[src/rtl/execute_cc_stage_if.sv]
// rtl/execute_cc_stage_if.sv - E-stage inputs and CC/M-register outputs of the execute CC stage
// Master drives the E-side operands and pipeline controls; slave returns CC, Cnd and the M register.
interface execute_cc_stage_if #(
  parameter int N = 64
);
  logic         e_valid;
  logic [3:0]   e_icode;
  logic [3:0]   e_ifun;
  logic [N-1:0] alu_x;
  logic [N-1:0] alu_y;
  logic [2:0]   alu_ctrl;
  logic [N-1:0] alu_result;
  logic [3:0]   e_dstE;
  logic         exc_in;
  logic         m_stall;
  logic         m_bubble;
  logic         cc_zf;
  logic         cc_sf;
  logic         cc_of;
  logic         e_cnd;
  logic         m_valid;
  logic [3:0]   m_icode;
  logic         m_cnd;
  logic [N-1:0] m_valE;
  logic [3:0]   m_dstE;

  modport master (
    output e_valid, e_icode, e_ifun, alu_x, alu_y, alu_ctrl, alu_result, e_dstE,
           exc_in, m_stall, m_bubble,
    input  cc_zf, cc_sf, cc_of, e_cnd, m_valid, m_icode, m_cnd, m_valE, m_dstE
  );

  modport slave (
    input  e_valid, e_icode, e_ifun, alu_x, alu_y, alu_ctrl, alu_result, e_dstE,
           exc_in, m_stall, m_bubble,
    output cc_zf, cc_sf, cc_of, e_cnd, m_valid, m_icode, m_cnd, m_valE, m_dstE
  );
endinterface

[src/rtl/execute_cc_stage.sv]
// rtl/execute_cc_stage.sv - Y86-64 execute back end: flags, CC register, Cnd and E->M register
// Optional feature macro CC_CMOV_EN: squash the destination of a cmovXX whose condition fails.
module execute_cc_stage #(
  parameter int         N     = 64,
  parameter logic [3:0] RNONE = 4'hF
) (
  input logic                 clk,
  input logic                 rst_n,
  execute_cc_stage_if.slave   bus
);
  localparam logic [3:0] ICODE_NOP  = 4'h1;
  localparam logic [3:0] ICODE_CMOV = 4'h2;
  localparam logic [3:0] ICODE_OPQ  = 4'h6;

  logic zf_new;
  logic sf_new;
  logic of_new;
  logic set_cc;
  logic cnd;
  logic [3:0] dst_next;
  logic x_s;
  logic y_s;
  logic r_s;
  logic unused_operand_bits;

  assign x_s = bus.alu_x[N-1];
  assign y_s = bus.alu_y[N-1];
  assign r_s = bus.alu_result[N-1];
  // Only the sign bits of the operands matter for overflow detection.
  assign unused_operand_bits = ^{bus.alu_x[N-2:0], bus.alu_y[N-2:0]};

  always_comb begin
    zf_new = (bus.alu_result == '0);
    sf_new = r_s;
    of_new = 1'b0;
    case (bus.alu_ctrl)
      3'd0:    of_new = (x_s == y_s) && (r_s != x_s);
      3'd1:    of_new = (x_s != y_s) && (r_s != x_s);
      default: of_new = 1'b0;
    endcase
  end

  assign set_cc = bus.e_valid && (bus.e_icode == ICODE_OPQ) && !bus.exc_in && !bus.m_stall;

  always_comb begin
    cnd = 1'b0;
    case (bus.e_ifun)
      4'd0:    cnd = 1'b1;
      4'd1:    cnd = (bus.cc_sf ^ bus.cc_of) | bus.cc_zf;
      4'd2:    cnd = bus.cc_sf ^ bus.cc_of;
      4'd3:    cnd = bus.cc_zf;
      4'd4:    cnd = ~bus.cc_zf;
      4'd5:    cnd = ~(bus.cc_sf ^ bus.cc_of);
      4'd6:    cnd = ~(bus.cc_sf ^ bus.cc_of) & ~bus.cc_zf;
      default: cnd = 1'b0;
    endcase
  end

  assign bus.e_cnd = cnd;

`ifdef CC_CMOV_EN
  assign dst_next = ((bus.e_icode == ICODE_CMOV) && !cnd) ? RNONE : bus.e_dstE;
`else
  assign dst_next = bus.e_dstE;
`endif

  always_ff @(posedge clk) begin
    if (!rst_n) begin
      bus.cc_zf   <= 1'b1;
      bus.cc_sf   <= 1'b0;
      bus.cc_of   <= 1'b0;
      bus.m_valid <= 1'b0;
      bus.m_icode <= ICODE_NOP;
      bus.m_cnd   <= 1'b0;
      bus.m_valE  <= '0;
      bus.m_dstE  <= RNONE;
    end else begin
      if (set_cc) begin
        bus.cc_zf <= zf_new;
        bus.cc_sf <= sf_new;
        bus.cc_of <= of_new;
      end
      // Stall dominates bubble; an empty E slot is treated exactly like a bubble.
      if (bus.m_stall) begin
        bus.m_valid <= bus.m_valid;
      end else if (bus.m_bubble || !bus.e_valid) begin
        bus.m_valid <= 1'b0;
        bus.m_icode <= ICODE_NOP;
        bus.m_cnd   <= 1'b0;
        bus.m_valE  <= '0;
        bus.m_dstE  <= RNONE;
      end else begin
        bus.m_valid <= 1'b1;
        bus.m_icode <= bus.e_icode;
        bus.m_cnd   <= cnd;
        bus.m_valE  <= bus.alu_result;
        bus.m_dstE  <= dst_next;
      end
    end
  end
endmodule

[src/flat_wrapper.sv]
// flat-port wrapper written by rule: the top's interface ports become plain ports
module execute_cc_stage_flat 
#(
  parameter int         N     = 64,
  parameter logic [3:0] RNONE = 4'hF
)
  (clk, rst_n, bus_e_valid, bus_e_icode, bus_e_ifun, bus_alu_x, bus_alu_y, bus_alu_ctrl, bus_alu_result, bus_e_dstE, bus_exc_in, bus_m_stall, bus_m_bubble, bus_cc_zf, bus_cc_sf, bus_cc_of, bus_e_cnd, bus_m_valid, bus_m_icode, bus_m_cnd, bus_m_valE, bus_m_dstE);
  execute_cc_stage_if #(.N(N)) bus_i ();
  input logic clk;
  input logic rst_n;
  input wire logic [$bits(bus_i.e_valid)-1:0] bus_e_valid;
  input wire logic [$bits(bus_i.e_icode)-1:0] bus_e_icode;
  input wire logic [$bits(bus_i.e_ifun)-1:0] bus_e_ifun;
  input wire logic [$bits(bus_i.alu_x)-1:0] bus_alu_x;
  input wire logic [$bits(bus_i.alu_y)-1:0] bus_alu_y;
  input wire logic [$bits(bus_i.alu_ctrl)-1:0] bus_alu_ctrl;
  input wire logic [$bits(bus_i.alu_result)-1:0] bus_alu_result;
  input wire logic [$bits(bus_i.e_dstE)-1:0] bus_e_dstE;
  input wire logic [$bits(bus_i.exc_in)-1:0] bus_exc_in;
  input wire logic [$bits(bus_i.m_stall)-1:0] bus_m_stall;
  input wire logic [$bits(bus_i.m_bubble)-1:0] bus_m_bubble;
  output wire logic [$bits(bus_i.cc_zf)-1:0] bus_cc_zf;
  output wire logic [$bits(bus_i.cc_sf)-1:0] bus_cc_sf;
  output wire logic [$bits(bus_i.cc_of)-1:0] bus_cc_of;
  output wire logic [$bits(bus_i.e_cnd)-1:0] bus_e_cnd;
  output wire logic [$bits(bus_i.m_valid)-1:0] bus_m_valid;
  output wire logic [$bits(bus_i.m_icode)-1:0] bus_m_icode;
  output wire logic [$bits(bus_i.m_cnd)-1:0] bus_m_cnd;
  output wire logic [$bits(bus_i.m_valE)-1:0] bus_m_valE;
  output wire logic [$bits(bus_i.m_dstE)-1:0] bus_m_dstE;
  assign bus_i.e_valid = bus_e_valid;
  assign bus_i.e_icode = bus_e_icode;
  assign bus_i.e_ifun = bus_e_ifun;
  assign bus_i.alu_x = bus_alu_x;
  assign bus_i.alu_y = bus_alu_y;
  assign bus_i.alu_ctrl = bus_alu_ctrl;
  assign bus_i.alu_result = bus_alu_result;
  assign bus_i.e_dstE = bus_e_dstE;
  assign bus_i.exc_in = bus_exc_in;
  assign bus_i.m_stall = bus_m_stall;
  assign bus_i.m_bubble = bus_m_bubble;
  assign bus_cc_zf = bus_i.cc_zf;
  assign bus_cc_sf = bus_i.cc_sf;
  assign bus_cc_of = bus_i.cc_of;
  assign bus_e_cnd = bus_i.e_cnd;
  assign bus_m_valid = bus_i.m_valid;
  assign bus_m_icode = bus_i.m_icode;
  assign bus_m_cnd = bus_i.m_cnd;
  assign bus_m_valE = bus_i.m_valE;
  assign bus_m_dstE = bus_i.m_dstE;
  execute_cc_stage #(.N(N), .RNONE(RNONE)) u_core (.clk(clk), .rst_n(rst_n), .bus(bus_i));
endmodule
[config.mk]
export PLATFORM = ihp-sg13g2
export DESIGN_NAME = execute_cc_stage_flat
export DESIGN_NICKNAME = d
export VERILOG_FILES = /design/src/rtl/execute_cc_stage_if.sv /design/src/rtl/execute_cc_stage.sv /design/src/flat_wrapper.sv
export SDC_FILE = /design/constraint.sdc
export NUM_CORES = 1
export LEC_CHECK = 0
export BUFFER_PORTS_ARGS = -buffer_cell sg13g2_buf_2
export CAP_MARGIN = 20
export CORE_MARGIN = 18
export CORE_UTILIZATION = 44
export DETAILED_ROUTE_END_ITERATION = 12
export PLACE_DENSITY = 0.87
export SLEW_MARGIN = 20
export SYNTH_ARGS = -nofsm -noshare
export SYNTH_HDL_FRONTEND = slang
export SYNTH_SLANG_ARGS = --single-unit
[constraint.sdc]
create_clock -name clk -period 1.75 [get_ports clk]
set_input_delay 0.2625 -clock clk [delete_from_list [all_inputs] [get_ports clk]]
set_output_delay 0.2625 -clock clk [all_outputs]
set_load 0.01 [all_outputs]
==> out/qor.csv, run 1 <==
metric;value;unit
number of CTS-inserted buffers;17;
max-fanout violation count;1;
WP data arrival;1.12;ns
H-tree depth;4;
Synth Register Bits;77;
nets;791;
LEAKAGE;344;nW
core area;13100;sq um
fraction of layout cells with a size suffix above 1;0.321;
share of the yosys chip area belonging to registers;0.634;
Max Freq;0.723;GHz
# rows;30;
internal power;3.21;mW
final clock skew;0.000513;ns
CP top delay family;compound AO/OA/AOI/OAI gates;
top-count cell post-synth;dfrbpq_1;
Yosys cell types;26;
CTS tree;done;
drt pass-1 iters;4;
Post-synth top flop;dfrbpq_1;
Largest stage delay, worst path;0.20;ns
Commonest cells post-synth;dfrbpq_1 (77), nor2_1 (70), a22oi_1 (67);
width of the die;152;um
total wire length;15900;um
GRT Total Usage;0.0924;
Bufs and invs on worst path;1;
WL per Instance;27.5;um
maximum capacitance violations;0;
Final setup viols;0;
Critical path origin;u_core.bus.cc_sf$_SDFFE_PN0P_;
worst-margin pin slew;0.293;ns
Initial Util;0.454;
clock slew at reported path FFs;0.03;ns
kind of critical path;flip-flop to output pin;
Post-CTS Setup Inserts;0;
Overflow after GRT;0;
unrepaired setup endpoints after global routing;false;
syn_area_per_cell;19.2;sq um
DR vias;3172;
first-iteration detailed-routing DRC count;202;
count of buffers from port buffering;164;
worst min path class;input pin to flip-flop;
initial antenna violation count;0;
DP HPWL;13400;um
PostCTS Resize Cnt;0;
Comb pwr share;0.066;
Final Hold Viols;0;
worst IR drop on VDD;4.87;mV
Die ar.;23200;sq um
clock power share;0.298;
status;finished with violations;
Synth area leader;dfrbpq_1;
sw frac;0.158;
routed wl Metal3;7130;um
die height;152;um
number of antenna-violating nets in the routed design;0;
# clock sinks;77;
failing checks;max-fanout violations;
Tmin final;1.38;ns
CP endpoint kind;output pin;
crit path launch type;flip-flop;
Well Taps;0;
Slew HR;0.883;
Placer Congestion;0.557;
Netlist Area Pre-Place;5950;sq um
worst skew pair latency;0.33;ns
n_diodes;0;
Root Driver;buf_4;
critical-path cell list;xor2_1 -> o21ai_1 -> a221oi_1 -> nor2_1 -> buf_2;
Synth Instances;310;
CTS max path bufs;2;
count of pins over their slew limit;0;
DRC Markers;0;
setup TNS;0;ns
largest net degree at the start of global routing;17;
post-route cell area;8430;sq um
post-synth top area share;0.634;
first-pass GRT wire length;23500;um
Critical Path Slowest Stage Cell;dfrbpq_1;
routed wl Metal4;287;um
routed length on Metal2;8500;um
Hold WS;0.133;ns
Crit Path Max Fanout;3;
Area Growth Syn to Fin;41.7;%
Hold Path Origin;bus_alu_result[30];
Switching Power;604;uW
layout filler cell count;656;
Power Dens Cells;453;nW/um^2
via/cell ratio;5.48;
synth warn;1;
final worst-path cycle share;0.790;
I/O Pins;291;
register share of total power;0.636;
placed cell area;8020;sq um
vias in the first global route;3283;
Critical R2R Launch;u_core.bus.cc_sf$_SDFFE_PN0P_;
CP Data Required Time;1.49;ns
cts hold-fix bufs;0;
Area contributors post-synth;dfrbpq_1 (63%), a22oi_1 (12%), nor2_1 (8.5%);
[sequential cells by signal, indices dropped and copies added, names as in the netlist]
name,cells
u_core.bus.cc_of,1
u_core.bus.m_cnd,1
u_core.bus.m_valid,1
u_core.bus.cc_sf,1
u_core.bus.m_valE,64
u_core.bus.cc_zf,1
u_core.bus.m_icode,4
u_core.bus.m_dstE,4
[worst paths after layout]
path / endpoint / slack (ns) / cells after the start
setup reg to reg: u_core.bus.m_cnd$_SDFFE_PN0N_ / 0.90 / 4
setup / recovery: bus_e_cnd / 0.37 / 5
hold reg to reg: u_core.bus.m_valid$_SDFFE_PN0N_ / 0.30 / 2
hold / removal: u_core.bus.m_valE[30]$_SDFFE_PN0N_ / 0.13 / 3
[metrics by stage]
stage               std cells  utilization  setup slack (ns)  power [mW]
global route              579        0.642             0.286        3.94
CTS                       579        0.642             0.366        3.83
global placement          559        0.611             0.393        2.69
finish                    579        0.642             0.368        3.81
detailed placement        559        0.611             0.328        2.69
floorplan                 386            -             0.808        2.55
[layer usage]
layer | GRT usage | vias up | share of wire
Metal5 | 0 | - | 0
Metal4 | 0 | 0 | 0.018
Metal2 | 0.233 | 1449 | 0.53
Metal3 | 0.147 | 74 | 0.45
Metal1 | - | 1649 | -
[cell usage in the layout (no fill, tap or decap), types with 3 or more instances in the layout]
master and instances:
nand2_1 7, nor4_1 18, tiehi 77, buf_8 16, dfrbpq_1 77, nand4_1 4, nand2b_1 10, a21oi_1 3
inv_1 6, o21ai_1 8, nand3b_1 3, a22oi_1 67, buf_1 30, nor2_1 70, buf_2 167
[worst min-delay path: cells and delay by family]
kind                   cells  cell delay (ns)
buffers and inverters      1             0.06
AO/OA/AOI/OAI              1             0.07
AND/OR/NAND/NOR            1             0.04
[area by class of cell]
class                           count  area, sq um  area share
Tie cell                           77          559      0.0663
Clock buffer                       17          392      0.0465
Timing Repair Buffer              197         1730       0.206
Clock inverter                      3         16.3     0.00194
Sequential cell                    77         3770       0.448
Inverter                            3         16.3     0.00194
Multi-Input combinational cell    205         1940       0.230
[cells by family after synthesis]
group                  synth area share
AO/OA/AOI/OAI                     0.144
XOR/XNOR                        0.00488
buffers and inverters            0.0387
flip-flops                        0.634
multiplexers                    0.00305
other                           0.00122
AND/OR/NAND/NOR                   0.174
[power groups by stage]
stage	logic, mW	clock network [mW]	registers (mW)
global route	0.278	1.24	2.43
floorplan	0.0977	0	2.45
global placement	0.239	0	2.45
detailed placement	0.246	0	2.45
CTS	0.247	1.16	2.42
finish	0.251	1.14	2.42
No activity file was read; power rests on OpenSTA's default activity.
==> inputs of run 2 (changes only) <==
--- a/config.mk
+++ b/config.mk
@@ -8,9 +8,9 @@
 export BUFFER_PORTS_ARGS = -buffer_cell sg13g2_buf_2
 export CAP_MARGIN = 20
 export CORE_MARGIN = 18
-export CORE_UTILIZATION = 44
+export CORE_UTILIZATION = 37
 export DETAILED_ROUTE_END_ITERATION = 12
-export PLACE_DENSITY = 0.87
+export PLACE_DENSITY = 0.78
 export SLEW_MARGIN = 20
 export SYNTH_ARGS = -nofsm -noshare
 export SYNTH_HDL_FRONTEND = slang
==> constraint.sdc (replaced) <==
create_clock -name clk -period 1.2 [get_ports clk]
set_input_delay 0.18 -clock clk [delete_from_list [all_inputs] [get_ports clk]]
set_output_delay 0.18 -clock clk [all_outputs]
set_load 0.01 [all_outputs]
==> out/qor.csv, run 2 (synthesized netlist as in run 1, its figures left out) <==
metric;value;unit;change
number of antenna-violating nets in the routed design;0;;unchanged
Power Dens Cells;650;nW/um^2;+44%
Die ar.;26500;sq um;+14%
maximum capacitance violations;0;;unchanged
Critical path origin;u_core.bus.cc_sf$_SDFFE_PN0P_;;
Initial Util;0.378;;-0.0757
most common cell after layout, fill and taps aside;buf_2;;
count of pins over their slew limit;0;;unchanged
placed cell area;8160;sq um;+1.7%
Largest regs;u_core.bus.m_valE x64, u_core.bus.m_dstE x4, u_core.bus.m_icode x4;;
clock slew at reported path FFs;0.04;ns;about the same
DP HPWL;13300;um;-1.2%
register bank with the most flops;u_core.bus.m_valE;;
sw frac;0.159;;+0.000681
width of the die;163;um;+6.9%
clock power share;0.299;;about the same
FF-to-FF path depth;5;;+1
DR vias;3174;;+0.063%
most frequent cells in the layout;buf_2 (170), tiehi (77), dfrbpq_1 (75), nor2_1 (70), a22oi_1 (67);;
Overflow after GRT;0;;unchanged
Critical R2R Launch;u_core.bus.cc_sf$_SDFFE_PN0P_;;
Worst Setup EP;bus_e_cnd;;
Placer Congestion;0.558;;+0.22%
Overall Power;5.58;mW;+46%
layout filler cell count;878;;+34%
GRT Total Usage;0.0804;;-0.0119
CTS max path bufs;2;;unchanged
kind of critical path;flip-flop to output pin;;
Area Growth Syn to Fin;44.3;%;
post-route cell area;8590;sq um;+1.9%
core area;15700;sq um;+20%
number of CTS-inserted buffers;17;;unchanged
I/O Pins;291;;unchanged
DRC Markers;0;;unchanged
Multi-input gate area;1940;sq um;unchanged
first-iteration detailed-routing DRC count;132;;-35%
Reg area;3780;sq um;about the same
CP Data Required Time;1.02;ns;-0.47 ns
hold depth;3;;unchanged
max-fanout violation count;1;;unchanged
Root Driver;buf_4;;
Critical R2R Capture;u_core.bus.m_cnd$_SDFFE_PN0N_;;
Switching Power;888;uW;+47%
final worst-path cycle share;1.09;;
Final setup viols;1;;+1
initial antenna violation count;0;;unchanged
LEAKAGE;496;nW;+44%
worst IR drop on VDD;24.6;mV;+410%
final clock skew;0.00144;ns;+0.000929 ns
n_diodes;0;;unchanged
worst skew pair latency;0.33;ns;about the same
dpl ws;-0.0167;ns;-0.345 ns
largest net degree at the start of global routing;17;;unchanged
routed length on Metal2;8570;um;+0.81%
CTS tree;done;;
internal power;4.69;mW;+46%
failing checks;max-fanout violations, negative setup slack;;
worst min path class;input pin to flip-flop;;
Crit Path Max Fanout;3;;unchanged
# clock sinks;77;;unchanged
crit path launch type;flip-flop;;
routed wl Metal4;281;um;-2.1%
unrepaired setup endpoints after global routing;true;;
fraction of layout cells with a size suffix above 1;0.324;;+0.00313
Tmin final;1.31;ns;
worst setup margin;-0.107;ns;-0.475 ns
Final Hold Viols;0;;unchanged
nets;807;;+2.0%
CP endpoint kind;output pin;;
first-pass GRT wire length;23600;um;+0.28%
R2R Setup Slk;0.28;ns;-0.62 ns
count of buffers from port buffering;164;;unchanged
worst-margin pin slew;0.347;ns;+0.0546 ns
via/cell ratio;5.33;;-2.6%
Largest register FFs;64;;unchanged
H-tree depth;4;;unchanged
vias in the first global route;3322;;+1.2%
status;finished with violations;;
WP data arrival;1.13;ns;about the same
WL per Instance;26.5;um;-3.7%
total wire length;15800;um;-1.1%
# rows;33;;+10%
Max Freq;0.765;GHz;
Comb pwr share;0.068;;+0.002
register share of total power;0.633;;-0.003
routed wl Metal3;6900;um;-3.3%
die height;163;um;+6.9%
Well Taps;0;;unchanged
Slew HR;0.861;;-0.0218
drt pass-1 iters;4;;unchanged
==> run 2: cell count changes in the layout (fill, tap and decap cells not counted) <==
cell,before,now
buf_2,167,170
dfrbpq_1,77,75
buf_8,16,18
dfrbpq_2,0,2
buf_1,30,41
==> run 2: area by class of cell <==
class,count,area share
clock buffers,17,0.0456
clock inverters,3,0.00190
inverters,3,0.00190
multi-input cells,205,0.226
flip-flops and latches,77,0.440
tie cells,77,0.0651
repair buffers,213,0.220
==> run 2: worst min-delay path by stage <==
stage / startpoint / to / slack (ns)
CTS: bus_alu_result[37] / u_core.bus.m_valE[37]$_SDFFE_PN0N_ / 0.03
floorplan: bus_alu_result[63] / u_core.bus.cc_sf$_SDFFE_PN0P_ / 0.29
detailed placement: u_core.bus.m_cnd$_SDFFE_PN0N_ / u_core.bus.m_cnd$_SDFFE_PN0N_ / 0.30
finish: bus_alu_result[37] / u_core.bus.m_valE[37]$_SDFFE_PN0N_ / 0.04
global placement: u_core.bus.m_cnd$_SDFFE_PN0N_ / u_core.bus.m_cnd$_SDFFE_PN0N_ / 0.29
global route: bus_alu_result[37] / u_core.bus.m_valE[37]$_SDFFE_PN0N_ / 0.02
==> run 2: critical path: stages (launching register included) <==
cell	delay (ns)
dfrbpq_2	0.20
xor2_1	0.15
o21ai_1	0.09
a221oi_1	0.19
nor2_1	0.08
buf_2	0.09
==> run 2: power groups by stage <==
stage	logic [mW]	clock network [mW]	registers (mW)
floorplan	0.142	0	3.58
global placement	0.361	0	3.57
detailed placement	0.373	0	3.57
CTS	0.375	1.72	3.53
global route	0.420	1.84	3.54
finish	0.379	1.67	3.53
==> run 2: layer usage <==
layer	GRT usage	up-vias	part of all wire
Metal1	-	1682	-
Metal2	0.206	1431	0.54
Metal3	0.125	61	0.44
Metal4	0	0	0.018
Metal5	0	-	0
==> run 2: through the flow <==
stage	hold slack [ns]	utilization	TNS (ns)	std cells
after floorplan	0.286	-	0	386
after global placement	0.286	0.518	-0.0315	573
after detailed placement	0.299	0.518	-0.0167	573
after CTS	0.0266	0.545	-0.0651	595
after global routing	0.0214	0.545	-0.215	595
final	0.0430	0.545	-0.107	595
==> run 2: repair_timing <==
| item | CTS | global route |
|---|---|---|
| pin swaps | 2 | 0 |
| resized for setup | 2 | 0 |
| setup buffers | 2 | 0 |
| hold buffers | 0 | 0 |
| endpoints found under the setup margin | 1 | 1 |
==> inputs of run 3 (changes only) <==
--- a/config.mk
+++ b/config.mk
@@ -9,8 +9,10 @@
 export CAP_MARGIN = 20
 export CORE_MARGIN = 18
 export CORE_UTILIZATION = 37
+export CTS_CLUSTER_SIZE = 4
 export DETAILED_ROUTE_END_ITERATION = 12
 export PLACE_DENSITY = 0.78
+export SKIP_CTS_REPAIR_TIMING = 1
 export SLEW_MARGIN = 20
 export SYNTH_ARGS = -nofsm -noshare
 export SYNTH_HDL_FRONTEND = slang
==> out/qor.csv, run 3 (synthesized netlist as in run 1, its figures left out) <==
metric;value;unit;change
first-pass GRT wire length;23500;um;-0.43%
width of the die;163;um;unchanged
worst skew pair latency;0.33;ns;about the same
Hold WS;0.0435;ns;+0.000421 ns
worst IR drop on VDD;24.6;mV;about the same
Area Growth Syn to Fin;44.3;%;about the same
first-iteration detailed-routing DRC count;135;;+2.3%
WP data arrival;1.10;ns;-0.03 ns
number of antenna-violating nets in the routed design;0;;unchanged
worst-margin pin slew;0.345;ns;-0.00285 ns
Initial Util;0.378;;unchanged
Overflow after GRT;0;;unchanged
DR vias;3176;;+0.063%
CTS tree;done;;
register bank with the most flops;u_core.bus.m_valE;;
vias in the first global route;3303;;-0.57%
largest net degree at the start of global routing;17;;unchanged
count of pins over their slew limit;0;;unchanged
placed cell area;8160;sq um;unchanged
Tmin final;1.28;ns;-0.0307 ns
hold depth;3;;unchanged
Overall Power;5.58;mW;about the same
WL per Instance;26.4;um;-0.17%
fraction of layout cells with a size suffix above 1;0.326;;+0.00168
n_diodes;0;;unchanged
H-tree depth;4;;unchanged
count of buffers from port buffering;164;;unchanged
Root Driver;buf_4;;
status;finished with violations;;
CTS max path bufs;2;;unchanged
Well Taps;0;;unchanged
Crit Path Max Fanout;3;;unchanged
unrepaired setup endpoints after global routing;true;;
most common cell after layout, fill and taps aside;buf_2;;
Largest regs;u_core.bus.m_valE x64, u_core.bus.m_dstE x4, u_core.bus.m_icode x4;;
initial antenna violation count;0;;unchanged
max-fanout violation count;1;;unchanged
dpl ws;-0.0167;ns;unchanged
number of CTS-inserted buffers;17;;unchanged
post-layout instance count excluding filler cells;595;;unchanged
Final setup viols;1;;unchanged
nets;807;;unchanged
CP endpoint kind;output pin;;
final worst-path cycle share;1.06;;-0.0256
Die ar.;26500;sq um;unchanged
final clock skew;0.00130;ns;-0.000139 ns
Power Dens Cells;650;nW/um^2;about the same
LEAKAGE;497;nW;about the same
Max Freq;0.784;GHz;+2.4%
most frequent cells in the layout;buf_2 (170), tiehi (77), dfrbpq_1 (74), nor2_1 (70), a22oi_1 (67);;
clock slew at reported path FFs;0.04;ns;about the same
total wire length;15700;um;-0.17%
DP HPWL;13300;um;unchanged
I/O Pins;291;;unchanged
via/cell ratio;5.34;;about the same
placed insts;573;;unchanged
# rows;33;;unchanged
core area;15700;sq um;unchanged
FF-to-FF path depth;5;;unchanged
worst min path class;input pin to flip-flop;;
die height;163;um;unchanged
CP Data Required Time;1.02;ns;about the same
Largest register FFs;64;;unchanged
post-layout util;0.545;;about the same
maximum capacitance violations;0;;unchanged
DRC Markers;0;;unchanged
Final Hold Viols;0;;unchanged
post-route cell area;8590;sq um;about the same
drt pass-1 iters;4;;unchanged
setup TNS;-0.0763;ns;+0.0307 ns
GRT Total Usage;0.0801;;-0.000339
crit path launch type;flip-flop;;
failing checks;max-fanout violations, negative setup slack;;
Placer Congestion;0.558;;unchanged
worst setup margin;-0.0763;ns;+0.0307 ns
# clock sinks;77;;unchanged
kind of critical path;flip-flop to output pin;;
Slew HR;0.863;;+0.00114
==> run 3: where the power goes <==
group | internal (mW) | switching (mW)
sequential | 3.52 | 0.0186
clock | 1.01 | 0.657
combinational | 0.166 | 0.212
==> run 3: worst paths after layout <==
check                                start                            endpoint  slack [ns]
max          u_core.bus.cc_sf$_SDFFE_PN0P_                           bus_e_cnd       -0.08
min                     bus_alu_result[37]  u_core.bus.m_valE[37]$_SDFFE_PN0N_        0.04
max reg2reg  u_core.bus.cc_sf$_SDFFE_PN0P_       u_core.bus.m_cnd$_SDFFE_PN0N_        0.29
min reg2reg  u_core.bus.m_cnd$_SDFFE_PN0N_       u_core.bus.m_cnd$_SDFFE_PN0N_        0.31
==> run 3: critical path: stages (launching register included) <==
cell,delay [ns]
dfrbpq_2,0.20
xor2_1,0.16
o21ai_1,0.09
a221oi_1,0.17
nor2_1,0.06
buf_2,0.09
==> run 3: area by class of cell <==
class / count / area, sq um
clock buffer: 17 / 392
multi-input combinational: 205 / 1940
clock inverter: 3 / 16.3
inverter: 3 / 16.3
fill: 878 / 7160
timing repair buffer: 213 / 1890
tie: 77 / 559
sequential: 77 / 3780
==> run 3: routing by layer <==
layer	up-vias	global-route usage	wire [um]
Metal5	-	0	0
Metal3	57	0.125	6870
Metal1	1682	-	-
Metal4	0	0	260
Metal2	1437	0.205	8590
